## src/rtl/seg7_pkg.sv

```systemverilog
// Shared types and constants for the seven-segment scan controller.
// Glyphs are held active-high as g..a; output polarity is applied later in the top.
package seg7_pkg;

    localparam logic [6:0] GLYPH [16] = '{
        7'b0111111, 7'b0000110, 7'b1011011, 7'b1001111,
        7'b1100110, 7'b1101101, 7'b1111101, 7'b0000111,
        7'b1111111, 7'b1101111, 7'b1110111, 7'b1111100,
        7'b0111001, 7'b1011110, 7'b1111001, 7'b1110001
    };

    localparam logic [6:0] DASH_GLYPH = 7'b1000000;

    typedef struct packed {
        logic       valid;
        logic       dp;
        logic [3:0] val;
    } digit_t;

    function automatic int idx_width(input int n);
        return (n <= 1) ? 1 : $clog2(n);
    endfunction

endpackage

```

## src/rtl/seg7_decoder.sv

```systemverilog
// Value-to-glyph decoder, active-high segments g..a; blank digits light nothing.
module seg7_decoder
    import seg7_pkg::*;
(
    input  logic [3:0] val,
    input  logic       valid,
    input  logic       hex_mode,
    output logic [6:0] glyph
);

    always_comb begin
        glyph = 7'b0000000;
        if (valid) begin
            if (!hex_mode && (val > 4'd9)) begin
                glyph = DASH_GLYPH;
            end else begin
                glyph = GLYPH[val];
            end
        end
    end

endmodule

```

## src/rtl/seg7_scan_ctrl.sv

```systemverilog
// N-digit time-multiplexed seven-segment controller with latched per-digit registers.
// Output registers load from next-state values so led/anode always line up with cnt/scan_idx.
module seg7_scan_ctrl
    import seg7_pkg::*;
#(
    parameter int NUM_DIGITS     = 4,
    parameter int REFRESH_DIV    = 10000,
    parameter int GUARD_CYCLES   = 1,
    parameter int HEX_MODE       = 1,
    parameter int SEG_ACTIVE_LOW = 1,
    parameter int AN_ACTIVE_LOW  = 1,
    localparam int IW            = idx_width(NUM_DIGITS),
    localparam int CW            = idx_width(REFRESH_DIV)
) (
    input  logic                  clk,
    input  logic                  rst,
    input  logic [NUM_DIGITS-1:0] wr_en,
    input  logic [3:0]            wr_data,
    input  logic                  wr_dp,
    input  logic                  clear,
    output logic [6:0]            led,
    output logic                  dp,
    output logic [NUM_DIGITS-1:0] anode,
    output logic [IW-1:0]         scan_idx
);

    localparam logic [6:0]            SEG_MASK = (SEG_ACTIVE_LOW != 0) ? 7'h7f : 7'h00;
    localparam logic                  DP_MASK  = (SEG_ACTIVE_LOW != 0);
    localparam logic [NUM_DIGITS-1:0] AN_MASK  = {NUM_DIGITS{AN_ACTIVE_LOW != 0}};
    localparam logic [CW-1:0]         CNT_LAST = CW'(REFRESH_DIV - 1);
    localparam logic [IW-1:0]         IDX_LAST = IW'(NUM_DIGITS - 1);
    localparam logic                  HEX_EN   = (HEX_MODE != 0);

    digit_t [NUM_DIGITS-1:0] digits_q;
    digit_t [NUM_DIGITS-1:0] digits_nxt;
    logic   [CW-1:0]         cnt_q;
    logic   [CW-1:0]         cnt_nxt;
    logic   [IW-1:0]         idx_q;
    logic   [IW-1:0]         idx_nxt;

    digit_t                  disp;
    logic                    guard;
    logic   [6:0]            glyph;
    logic   [NUM_DIGITS-1:0] an_sel;

    logic   [6:0]            led_q;
    logic                    dp_q;
    logic   [NUM_DIGITS-1:0] anode_q;

    // Clear beats any simultaneous write; reset is handled in the register block.
    always_comb begin
        digits_nxt = digits_q;
        cnt_nxt    = cnt_q;
        idx_nxt    = idx_q;

        if (clear) begin
            for (int i = 0; i < NUM_DIGITS; i++) begin
                digits_nxt[i] = '0;
            end
        end else begin
            for (int i = 0; i < NUM_DIGITS; i++) begin
                if (wr_en[i]) begin
                    digits_nxt[i] = {1'b1, wr_dp, wr_data};
                end
            end
        end

        if (cnt_q == CNT_LAST) begin
            cnt_nxt = '0;
            idx_nxt = (idx_q == IDX_LAST) ? '0 : idx_q + 1'b1;
        end else begin
            cnt_nxt = cnt_q + 1'b1;
        end
    end

    always_comb begin
        disp   = digits_nxt[idx_nxt];
        guard  = (int'(cnt_nxt) < GUARD_CYCLES);
        an_sel = NUM_DIGITS'(1) << idx_nxt;
    end

    seg7_decoder u_decoder (
        .val      (disp.val),
        .valid    (disp.valid),
        .hex_mode (HEX_EN),
        .glyph    (glyph)
    );

    always_ff @(posedge clk) begin
        if (rst) begin
            digits_q <= '0;
            cnt_q    <= '0;
            idx_q    <= '0;
            led_q    <= SEG_MASK;
            dp_q     <= DP_MASK;
            anode_q  <= AN_MASK;
        end else begin
            digits_q <= digits_nxt;
            cnt_q    <= cnt_nxt;
            idx_q    <= idx_nxt;
            if (guard) begin
                led_q   <= SEG_MASK;
                dp_q    <= DP_MASK;
                anode_q <= AN_MASK;
            end else begin
                led_q   <= glyph ^ SEG_MASK;
                dp_q    <= (disp.valid & disp.dp) ^ DP_MASK;
                anode_q <= an_sel ^ AN_MASK;
            end
        end
    end

    assign led      = led_q;
    assign dp       = dp_q;
    assign anode    = anode_q;
    assign scan_idx = idx_q;

endmodule

```

## config.mk

```make
export PLATFORM = asap7
export DESIGN_NAME = seg7_scan_ctrl
export DESIGN_NICKNAME = d
export VERILOG_FILES = /design/src/rtl/seg7_pkg.sv /design/src/rtl/seg7_decoder.sv /design/src/rtl/seg7_scan_ctrl.sv
export SDC_FILE = /design/constraint.sdc
export NUM_CORES = 1
export LEC_CHECK = 0
export CELL_PAD_IN_SITES_DETAIL_PLACEMENT = 0
export CELL_PAD_IN_SITES_GLOBAL_PLACEMENT = 1
export CORE_MARGIN = 0.75
export CORE_UTILIZATION = 34
export CORNER = WC
export DETAILED_ROUTE_END_ITERATION = 6
export DONT_BUFFER_PORTS = 1
export GPL_TIMING_DRIVEN = 0
export PLACE_DENSITY = 0.62
export SYNTH_ARGS = -nofsm -noshare
export SYNTH_HDL_FRONTEND = slang
export SYNTH_SLANG_ARGS = --single-unit
```

## constraint.sdc

```tcl
# times in ps, capacitances in fF
create_clock -name clk -period 785 [get_ports clk]
set_clock_uncertainty 5 [all_clocks]
set_input_delay 157 -clock clk [delete_from_list [all_inputs] [get_ports clk]]
set_output_delay 157 -clock clk [all_outputs]
set_load 10 [all_outputs]
```

==> key figures, run 1 <==
Run status
  – Status: completed

STA
  – Period utilisation layout: roughly 85%
  – TNS Setup: 0 ps
  – Slew HR: 26.5%
  – Final hold slack: 74.5 ps
  – Crit path time final: 669 ps
  – Slew Viols, Final: 0
  – Setup ws final: around 120 ps
  – Final Hold Fails: 0
  – Final setup fails: 0
  – RSZ-0062 raised after global routing: no
  – FMAX: 1490 MHz
  – Worst-Margin Slew: 235 ps

CTS
  – H-tree levels: 2
  – Clock latency at the later pin of the worst-skew pair: 85 ps
  – CTS Buf Count: 5
  – Post-CTS Setup Bufs: 0
  – Post-CTS sizing: 0
  – Root Driver: BUFx4
  – Cts hold-fix bufs: 0
  – Sink Count: 52
  – CTS tree: done
  – Clock transition at path regs: 43 ps
  – Maximum buffer depth of the clock tree: 2

Die
  – # rows: 39
  – Core ar.: around 110 µm²
  – Die area: 148 µm²
  – Die Height: approximately 12 µm
  – Io pins: 26
  – Die W: 12.2 µm
  – Initial core utilization: about a third

Route
  – Initial drt markers: 84
  – DRC viols: 0
  – Antenna viol nets, final: 0
  – Vias: 2407
  – DRT Wirelength: between 700 and 800 µm
  – Detail Route M4 WL: 43 µm
  – DR WL/cell: 1.82 µm
  – WL M3: between 300 and 400 µm
  – WL M2: ~320 µm
  – Top Metal Used: M5
  – 1st-pass router iterations: 3
  – Number of vias per cell: 6.25

Synth
  – Cell Area, Synth: 38.7 µm²
  – Register area share after synthesis: roughly 39%
  – #FFs+latches synth: 52
  – Synth Warn #: 1
  – Mapped Nets: 312
  – Avg Inst Size Synth: 0.129 µm²
  – Mapped Cells: 300
  – Synth cell types: 28

Final layout
  – # fillers: about 570
  – ANT cells: 0
  – Final cell count without fillers: 385
  – Register area: 15.2 µm²
  – Area of the multi-input gates: 21.3 µm²
  – Synthesis-to-finish area growth: 7.91%
  – Most common cell after layout, fill and taps aside: DFFHQNx1
  – Share of cells above drive strength 1: 25.7%
  – Final instance area: 41.8 µm²
  – Fin util: 37.3%
  – Most frequent cells in the layout: DFFHQNx1 (52), AO21x1 (40), NOR2x1 (28)
  – Final net count: 319

Global routing
  – Vias in the first global route: 2304
  – Overflow after GRT: 0
  – First-pass GRT wire length: 1130 µm
  – Total track usage: around 5.9%
  – Largest net degree at the start of global routing: 15

Setup path
  – Setup CP Type: reg -> reg
  – WP data arrival: around 730 ps
  – Worst setup SP type: flop
  – CP endpoint kind: flop
  – Critical path data required time: 848 ps
  – Peak fanout along the critical path: 10

Pwr
  – Power per cell area: 2670 nW/µm²
  – Leak: 490 nW
  – Max VDD drop: 0.000875 V
  – Design Power: between 0.1 and 0.15 mW

Place
  – Hpwl dp: 537 µm
  – Placer Congestion: 0.556
  – Pre-CTS setup slack: 118 ps
  – Placed insts: 378
  – Port-buffer cells: 0
  – Placement Cell Area: 41.0 µm²

Run
  – Max-Cap Viols: 0

Worst hold path
  – Hold Crit Class: in -> reg
==> area by class of cell <==
type,instances,share of cell area [%]
inverter,23,2.41
tap,78,5.45
buffer,14,3.00
clock buffer,7,1.89
sequential,52,36.3
multi-input combinational,211,50.9
==> synth_stat cells, drive strengths merged <==
library cell / instances / area, µm²
DFFHQN: 52 / 15.2
AO21: 40 / 3.50
NOR2: 29 / 2.60
NAND2: 24 / 2.10
INV: 23 / 1.01
AND2: 21 / 1.84
OR3: 16 / 1.40
BUF: 14 / 1.25
OR2: 14 / 1.22
AND3: 13 / 1.14
OA21: 9 / 0.919
AO221: 6 / 0.875
NOR3: 5 / 0.802
OR4: 5 / 0.510
AO211: 4 / 0.933
AOI22: 4 / 0.583
OA211: 4 / 0.467
OAI22: 4 / 0.583
XNOR2: 4 / 0.656
AO22: 3 / 0.394
OAI21: 3 / 0.350
AOI21: 1 / 0.117
MAJ: 1 / 0.131
XOR2: 1 / 0.160
==> per-layer routing <==
metal	vias up	GRT usage, %
M7	-	0
M6	0	0
M5	0	1.33
M4	12	2.30
M3	70	11.4
M2	1298	14.1
M1	1027	-
==> state kept, by name, indices dropped and copies added (netlist names) <==
| signal | count |
|---|---|
| led | 7 |
| digits_q | 24 |
| anode | 4 |
| dp | 1 |
| cnt_q | 14 |
| scan_idx | 2 |
==> power by group <==
part	total, mW	switching (mW)	internal (mW)
clock network	0.0326	0.0184	0.0142
registers	0.0642	0.000763	0.0633
logic	0.0146	0.00846	0.00580
total	0.111	0.0276	0.0833
==> critical path, cell delays in order, from the launching register on <==
cell and delay [ps]:
DFFHQNx1 109, OR4x1 84, OR4x1 70, BUFx6f 38, NOR2x2 37, XNOR2x2 71
BUFx6f 36, AOI22x1 72, AND2x2 61, AO21x1 29, AO221x1 37
==> logic make-up (layout without fill, tap and decap cells) <==
family	count (synthesis)	after routing	share of synthesized area, %
compound gates	78	78	22.5
flops	52	52	39.2
buf+inv	37	44	5.84
simple gates	127	127	30.0
xor+xnor	5	5	2.11
fa+ha+maj	1	1	0.339
==> final timing paths <==
| kind | slack (ps) | depth (start not counted) | endpoint | from |
|---|---|---|---|---|
| min reg2reg | 84 | 1 | cnt_q[13]$_SDFF_PP0_ | cnt_q[13]$_SDFF_PP0_ |
| max reg2reg | 116 | 10 | led[6]$_SDFF_PP1_ | cnt_q[0]$_SDFF_PP0_ |
| min | 74 | 2 | digits_q[6]$_SDFF_PP0_ | clear |
| max | 116 | 10 | led[6]$_SDFF_PP1_ | cnt_q[0]$_SDFF_PP0_ |
Power figures use the tool's default switching activity.
==> run 2: changes to the inputs <==
--- a/config.mk
+++ b/config.mk
@@ -5,15 +5,16 @@
 export SDC_FILE = /design/constraint.sdc
 export NUM_CORES = 1
 export LEC_CHECK = 0
+export ABC_AREA = 1
+export BUFFER_PORTS_ARGS = -buffer_cell BUFx2_ASAP7_75t_R
 export CELL_PAD_IN_SITES_DETAIL_PLACEMENT = 0
 export CELL_PAD_IN_SITES_GLOBAL_PLACEMENT = 1
 export CORE_MARGIN = 0.75
 export CORE_UTILIZATION = 34
 export CORNER = WC
 export DETAILED_ROUTE_END_ITERATION = 6
-export DONT_BUFFER_PORTS = 1
 export GPL_TIMING_DRIVEN = 0
-export PLACE_DENSITY = 0.62
+export PLACE_DENSITY = 0.64
 export SYNTH_ARGS = -nofsm -noshare
 export SYNTH_HDL_FRONTEND = slang
 export SYNTH_SLANG_ARGS = --single-unit
==> run 2 against run 1 <==
Compared with the run above:
- global-route usage about the same
- highest routed layer unchanged
- first-iteration DRC count decreased by 71%
- flip-flop and latch count unchanged
- synthesized area increased by 3.9%
- die area increased by 3.4%
- critical path depth increased by 3
- sequential share of layout area decreased by 2.9 points
- wire length decreased by 1.9%
- sequential power increased by 0.6%
- cell area increased by 8.8%
- clock power increased by 27%
==> key figures, run 2 <==
Final layout
  – ANT cells: 0 (unchanged)
  – Final cell count without fillers: 432 (+12%)
  – Share of cells above drive strength 1: 25.6% (-0.16 points)
  – Final net count: 363 (+14%)
  – Most frequent cells in the layout: DFFHQNx1 (52), INVx1 (40), AO21x1 (37)
  – Most common cell after layout, fill and taps aside: DFFHQNx1
  – Largest reg by FF count: digits_q
  – Final instance area: 45.4 µm² (+8.8%)
  – Largest register FFs: 24 (unchanged)
  – Synthesis-to-finish area growth: 13.0%

Synth
  – Cell Area, Synth: 40.2 µm² (+3.9%)
  – Primary FF master, synth: DFFHQNx1
  – #FFs+latches synth: 52 (unchanged)
  – Synth cell types: 25 (-11%)
  – Mapped Cells: 320 (+6.7%)
  – Most frequent cell after synthesis: DFFHQNx1
  – Avg Inst Size Synth: 0.126 µm² (-2.6%)
  – Synth Warn #: 1 (unchanged)
  – Mapped Nets: 332 (+6.4%)
  – Area share of the largest cell type after synthesis: 37.7% (-1.5 points)
  – Top post-synthesis cells by area: DFFHQNx1 (38%), AOI21x1 (9.9%), AO21x1 (8.0%)
  – Post-synthesis async set-or-reset flop share: 0% (unchanged)
  – Top cells by count, synth: DFFHQNx1 (52), INVx1 (40), AO21x1 (37)
  – Area leader, netlist: DFFHQNx1
  – Register area share after synthesis: 37.7% (-1.5 points)

Worst hold path
  – Hold Crit Class: reg -> reg

Global routing
  – Largest net degree at the start of global routing: 16 (+1)
  – First-pass GRT wire length: 1150 µm (+1.7%)
  – Overflow after GRT: 0 (unchanged)
  – Vias in the first global route: 2455 (+6.6%)
  – Total track usage: 5.92% (-0.0098 points)

Run
  – Max-Cap Viols: 0 (unchanged)

Place
  – Hpwl dp: 533 µm (-0.67%)
  – Placed insts: 424 (+12%)
  – Placer Congestion: 0.548 (-1.4%)
  – Port-buffer cells: 24 (+24)
  – Placement Cell Area: 44.3 µm² (+8.1%)
  – Pre-CTS setup slack: 190 ps (+72.8 ps)

Pwr
  – Leak: 518 nW (+5.8%)
  – Power per cell area: 2760 nW/µm² (+3.5%)
  – Combinational share of power: 15.5% (+2.4 points)
  – Max VDD drop: 0.00119 V (+36%)
  – Sw frac: 25.9% (+1.1 points)
  – Sequential share of power: 51.5% (-6.1 points)
  – Psw: 0.0325 mW (+18%)
  – Clk pwr share: 33.0% (+3.7 points)
  – Pint: 0.0924 mW (+11%)

Die
  – Die Height: 12.4 µm (+1.7%)
  – Die W: 12.4 µm (+1.7%)
  – Die area: 153 µm² (+3.4%)
  – # rows: 40 (+2.6%)
  – Io pins: 26 (unchanged)
  – Initial core utilization: 34.3% (-0.24 points)
  – Core ar.: 117 µm² (+4.6%)

Setup path
  – Worst setup SP type: flop
  – WP data arrival: 653 ps (-78 ps)
  – Most used cell, CP: NAND2x2
  – Largest delay share family, worst path: simple AND/OR/NAND/NOR gates
  – CP endpoint kind: flop
  – CP Cell Sequence: NOR2x2 > NAND2x2 > INVx2 > NAND2x2 > OAI21x1 > BUFx3 > AND3x1 > OA21x2 > NOR2x2 > INVx2 > AOI21x1 > NAND2x2 > NAND2x2
  – Setup CP Type: reg -> reg
  – Bufs and invs on worst path: 3 (+1)
  – Peak fanout along the critical path: 10 (unchanged)
  – CP max-delay cell: DFFHQNx1
  – Max incr delay on CP: 109 ps (about the same)
  – Critical path data required time: 845 ps (-3 ps)

CTS
  – Cts hold-fix bufs: 0 (unchanged)
  – Sink Count: 52 (unchanged)
  – Post-CTS sizing: 0 (unchanged)
  – Clock transition at path regs: 44 ps (about the same)
  – Post-CTS Setup Bufs: 0 (unchanged)
  – Root Driver: BUFx4
  – Maximum buffer depth of the clock tree: 2 (unchanged)
  – CTS Buf Count: 5 (unchanged)
  – CTS tree: done
  – H-tree levels: 2 (unchanged)
  – Clock latency at the later pin of the worst-skew pair: 85 ps (about the same)

STA
  – Setup ws final: 192 ps (+75.8 ps)
  – Slew HR: 69.3% (+43 points)
  – Final hold slack: 90.8 ps (+16.3 ps)
  – Worst-Margin Slew: 98.2 ps (-137 ps)
  – Period utilisation layout: 75.6% (-9.7 points)
  – Slew Viols, Final: 0 (unchanged)
  – Crit path time final: 593 ps (-75.8 ps)
  – FMAX: 1690 MHz (+13%)
  – Final setup fails: 0 (unchanged)
  – TNS Setup: 0 ps (unchanged)
  – RSZ-0062 raised after global routing: no
  – Final Hold Fails: 0 (unchanged)

Route
  – Vias: 2554 (+6.1%)
  – Detail Route M4 WL: 31 µm (-28%)
  – WL M2: 301 µm (-5.6%)
  – DRT Wirelength: 689 µm (-1.9%)
  – Antenna viol nets, final: 0 (unchanged)
  – DRC viols: 0 (unchanged)
  – Number of vias per cell: 5.91 (-5.4%)
  – WL M3: 336 µm (+3.1%)
  – DR WL/cell: 1.59 µm (-13%)
  – 1st-pass router iterations: 2 (-1)
  – Initial drt markers: 24 (-71%)

Run status
  – Status: completed
==> run 2: power groups by stage <==
stage	clock [mW]	sequential (mW)	combinational (mW)
3_3_place_gp	0	0.0672	0.0195
6_report	0.0414	0.0646	0.0194
5_1_grt	0.0444	0.0647	0.0205
2_1_floorplan	0	0.0671	0.0162
4_1_cts	0.0425	0.0646	0.0196
3_5_place_dp	0	0.0672	0.0195
==> run 2: worst paths after layout <==
kind | start | end | slack, ps | cells after the start
worst min-delay path | digits_q[4]$_SDFF_PP0_ | digits_q[4]$_SDFF_PP0_ | 91 | 2
worst max-delay path | cnt_q[0]$_SDFF_PP0_ | led[3]$_SDFF_PP1_ | 192 | 13
worst min register to register | digits_q[4]$_SDFF_PP0_ | digits_q[4]$_SDFF_PP0_ | 91 | 2
worst max register to register | cnt_q[0]$_SDFF_PP0_ | led[3]$_SDFF_PP1_ | 192 | 13
==> run 2: metal layers <==
metal / vias up / track usage, % / part of all wire (%)
M1: 1100 / - / -
M2: 1367 / 13.5 / 44
M3: 64 / 11.8 / 49
M4: 23 / 1.74 / 4.5
M5: 0 / 1.83 / 2.8
M6: 0 / 0 / 0
M7: - / 0 / 0
==> run 2: layout make-up <==
cell class                      instances  area [µm²]
Fill cell                             574        71.8
Sequential cell                        52        15.2
Buffer                                  9       0.758
Timing Repair Buffer                   24        1.75
Multi-Input combinational cell        214        22.2
Tap cell                               80        2.33
Clock buffer                            8        1.14
Inverter                               45        2.06
==> run 2: per-stage QoR <==
step / utilization [%] / total power, mW
finish: 38.8 / 0.125
detailed placement: 37.8 / 0.0867
global route: 38.8 / 0.129
global placement: 37.8 / 0.0867
CTS: 38.8 / 0.127
floorplan: - / 0.0833
==> run 2: logic make-up after synthesis <==
logic type / share of synthesized area (%)
flip-flops: 37.7
buffers and inverters: 7.00
XOR/XNOR: 1.60
AND/OR/NAND/NOR: 28.5
AO/OA/AOI/OAI: 25.2
==> run 2: tightest hold or removal path, delay by kind of cell, from the launching register on <==
| family | cells | cell delay [ps] |
|---|---|---|
| compound gates | 1 | 31 |
| simple gates | 1 | 14 |
| flops | 1 | 78 |
==> run 3: changes to the inputs <==
--- a/config.mk
+++ b/config.mk
@@ -5,7 +5,7 @@
 export SDC_FILE = /design/constraint.sdc
 export NUM_CORES = 1
 export LEC_CHECK = 0
-export ABC_AREA = 1
+export ABC_AREA = 0
 export BUFFER_PORTS_ARGS = -buffer_cell BUFx2_ASAP7_75t_R
 export CELL_PAD_IN_SITES_DETAIL_PLACEMENT = 0
 export CELL_PAD_IN_SITES_GLOBAL_PLACEMENT = 1
@@ -14,7 +14,7 @@
 export CORNER = WC
 export DETAILED_ROUTE_END_ITERATION = 6
 export GPL_TIMING_DRIVEN = 0
-export PLACE_DENSITY = 0.64
+export PLACE_DENSITY = 0.66
 export SYNTH_ARGS = -nofsm -noshare
 export SYNTH_HDL_FRONTEND = slang
 export SYNTH_SLANG_ARGS = --single-unit
==> constraint.sdc (replaced) <==
# times in ps, capacitances in fF
create_clock -name clk -period 520 [get_ports clk]
set_clock_uncertainty 5 [all_clocks]
set_input_delay 104 -clock clk [delete_from_list [all_inputs] [get_ports clk]]
set_output_delay 104 -clock clk [all_outputs]
set_load 10 [all_outputs]
==> run 3 against run 2 <==
Compared with the run above:
- the run now ends with setup timing unresolved
- first-iteration DRC count rose to 4.9 times the previous value
- wire length rose by 5.1%
- non-clock buffer count rose by 33
- critical path type unchanged
- largest power group unchanged
==> key figures, run 3 (synthesis results as in run 1) <==
Run status
  – Status: complete, but fails checks
  – Failing checks: setup timing

Pwr
  – Sequential share of power: 52.1% (+0.6 points)
  – Max VDD drop: 0.00195 V (+64%)
  – Combinational share of power: 14.5% (-1.0 points)
  – Psw: 0.0447 mW (+38%)
  – Pint: 0.140 mW (+51%)
  – Clk pwr share: 33.4% (+0.4 points)
  – Leak: 598 nW (+15%)
  – Power per cell area: 3980 nW/µm² (+44%)
  – Sw frac: 24.2% (-1.7 points)

Route
  – DRT Wirelength: 724 µm (+5.1%)
  – Antenna viol nets, final: 0 (unchanged)
  – WL M2: 333 µm (+11%)
  – WL M3: 350 µm (+4.2%)
  – Number of vias per cell: 5.98 (+1.1%)
  – Detail Route M4 WL: 31 µm (unchanged)
  – Top Metal Used: M5
  – DR WL/cell: 1.65 µm (+3.6%)
  – Vias: 2619 (+2.5%)
  – 1st-pass router iterations: 4 (+2)
  – DRC viols: 0 (unchanged)
  – Initial drt markers: 117 (+390%)

STA
  – Slew Viols, Final: 0 (unchanged)
  – Setup ws final: -45.6 ps (-237 ps)
  – Final setup fails: 9 (+9)
  – FMAX: 1770 MHz (+4.9%)
  – Slew HR: 60.6% (-8.7 points)
  – Final Hold Fails: 0 (unchanged)
  – Period utilisation layout: 109% (+33 points)
  – Crit path time final: 566 ps (-27.5 ps)
  – Worst-Margin Slew: 126 ps (+27.9 ps)
  – RSZ-0062 raised after global routing: yes

Die
  – Core ar.: 112 µm² (-4.4%)
  – Die W: 12.2 µm (-1.7%)
  – Die area: 148 µm² (-3.3%)
  – # rows: 39 (-2.5%)
  – Io pins: 26 (unchanged)
  – Initial core utilization: 34.5% (+0.24 points)
  – Die Height: 12.2 µm (-1.7%)

Final layout
  – Register area: 15.2 µm² (unchanged)
  – # fillers: 591 (+3.0%)
  – Final cell count without fillers: 438 (+1.4%)
  – Share of cells above drive strength 1: 38.6% (+13 points)
  – Synthesis-to-finish area growth: 20.4%
  – Largest register FFs: 24 (unchanged)
  – Largest reg by FF count: digits_q
  – Most frequent cells in the layout: BUFx2 (56), DFFHQNx1 (52), AO21x1 (40)
  – Final instance area: 46.6 µm² (+2.6%)
  – Final net count: 371 (+2.2%)
  – Fin util: 41.6% (+2.8 points)
  – Area of the multi-input gates: 21.6 µm² (-2.7%)
  – ANT cells: 0 (unchanged)
  – Most common cell after layout, fill and taps aside: BUFx2

Setup path
  – Setup CP Type: reg -> reg
  – CP endpoint kind: flop
  – Largest delay share family, worst path: simple AND/OR/NAND/NOR gates
  – Bufs and invs on worst path: 2 (-1)
  – WP data arrival: 641 ps (-12 ps)
  – Worst setup SP type: flop
  – Critical path data required time: 595 ps (-250 ps)
  – CP Cell Sequence: OR4x1 > OR4x1 > BUFx6f > NOR2x2 > XNOR2x2 > BUFx6f > OA211x2 > OR3x2 > OR4x1
  – Max incr delay on CP: 90 ps (-19 ps)
  – Peak fanout along the critical path: 8 (-2)
  – CP max-delay cell: DFFHQNx1
  – Most used cell, CP: OR4x1

CTS
  – CTS Buf Count: 5 (unchanged)
  – Clock latency at the later pin of the worst-skew pair: 85 ps (about the same)
  – Maximum buffer depth of the clock tree: 2 (unchanged)
  – Root Driver: BUFx4
  – Sink Count: 52 (unchanged)
  – H-tree levels: 2 (unchanged)
  – CTS tree: done
  – Clock transition at path regs: 43 ps (about the same)
  – Cts hold-fix bufs: 0 (unchanged)

Place
  – Placer Congestion: 0.555 (+1.3%)
  – Port-buffer cells: 25 (+4.2%)
  – Placement Cell Area: 42.8 µm² (-3.4%)
  – Placed insts: 403 (-5.0%)
  – Hpwl dp: 531 µm (-0.43%)
  – Pre-CTS setup slack: -147 ps (-337 ps)

Run
  – Max-Cap Viols: 0 (unchanged)

Global routing
  – Largest net degree at the start of global routing: 16 (unchanged)
  – Vias in the first global route: 2476 (+0.86%)
  – Total track usage: 6.07% (+0.15 points)
  – First-pass GRT wire length: 1160 µm (+1.4%)
  – Overflow after GRT: 0 (unchanged)

Worst hold path
  – Hold Crit Class: in -> reg
==> run 3: cell count changes in the layout (fill, tap and decap cells not counted), sizes merged, moves of 6 or more <==
| cell | previous run | this run |
|---|---|---|
| BUF | 41 | 74 |
| OR2 | 0 | 14 |
| OAI21 | 16 | 3 |
| NAND2 | 30 | 24 |
| AOI21 | 34 | 1 |
| INV | 45 | 23 |
| AO221 | 0 | 6 |
| OR3 | 8 | 16 |
| NAND3 | 7 | 0 |
==> run 3: metal layers <==
metal  up-vias  GRT usage [%]
M1        1132              -
M7           -              0
M5           0           1.22
M3          77           12.0
M6           0              0
M2        1400           14.7
M4          10           1.66
==> run 3: repair_timing <==
item | in CTS | in global routing
resized for setup | 14 | 1
setup endpoints to repair | 8 | 13
setup buffers | 21 | 6
endpoints found under the hold margin | 0 | 0
pin swaps | 18 | 8
cloned | 1 | 0
==> run 3: power by group through the flow <==
stage | clock (mW) | sequential, mW | combinational [mW]
finish | 0.0619 | 0.0965 | 0.0269
global route | 0.0658 | 0.0965 | 0.0284
CTS | 0.0630 | 0.0964 | 0.0272
detailed placement | 0 | 0.101 | 0.0248
global placement | 0 | 0.101 | 0.0248
floorplan | 0 | 0.101 | 0.0200
==> run 3: worst reg2reg max path: stages (launching register included) <==
cell      delay, ps
DFFHQNx1         90
OR4x1            70
OR4x1            63
BUFx6f           34
NOR2x2           19
XNOR2x2          60
BUFx6f           34
OA211x2          54
OR3x2            70
OR4x1            62
==> run 3: area by class of cell <==
| cell class | count | share of cell area [%] |
|---|---|---|
| tap | 78 | 4.88 |
| clock buffer | 8 | 2.44 |
| inverter | 23 | 2.16 |
| buffer | 13 | 2.50 |
| multi-input combinational | 211 | 46.4 |
| sequential | 52 | 32.5 |
| timing repair buffer | 53 | 9.04 |
==> run 3: path summary, 6_finish.rpt <==
path                            slack [ps]            startpoint              endpoint  depth (start not counted)
worst min register to register          83  cnt_q[13]$_SDFF_PP0_  cnt_q[13]$_SDFF_PP0_                          1
worst max register to register         -46   cnt_q[3]$_SDFF_PP0_     led[0]$_SDFF_PP1_                          9
worst max-delay path                   -46   cnt_q[3]$_SDFF_PP0_     led[0]$_SDFF_PP1_                          9
worst min-delay path                    57                   rst   cnt_q[8]$_SDFF_PP0_                          3
==> run 3: stage by stage <==
step	TNS, ps	power, mW	hold WS (ps)
after floorplan	-769	0.121	79.7
after global placement	-1060	0.126	83.3
after detailed placement	-1090	0.126	84.4
after CTS	-292	0.187	62.9
after global routing	-467	0.191	55.1
final	-313	0.185	56.8
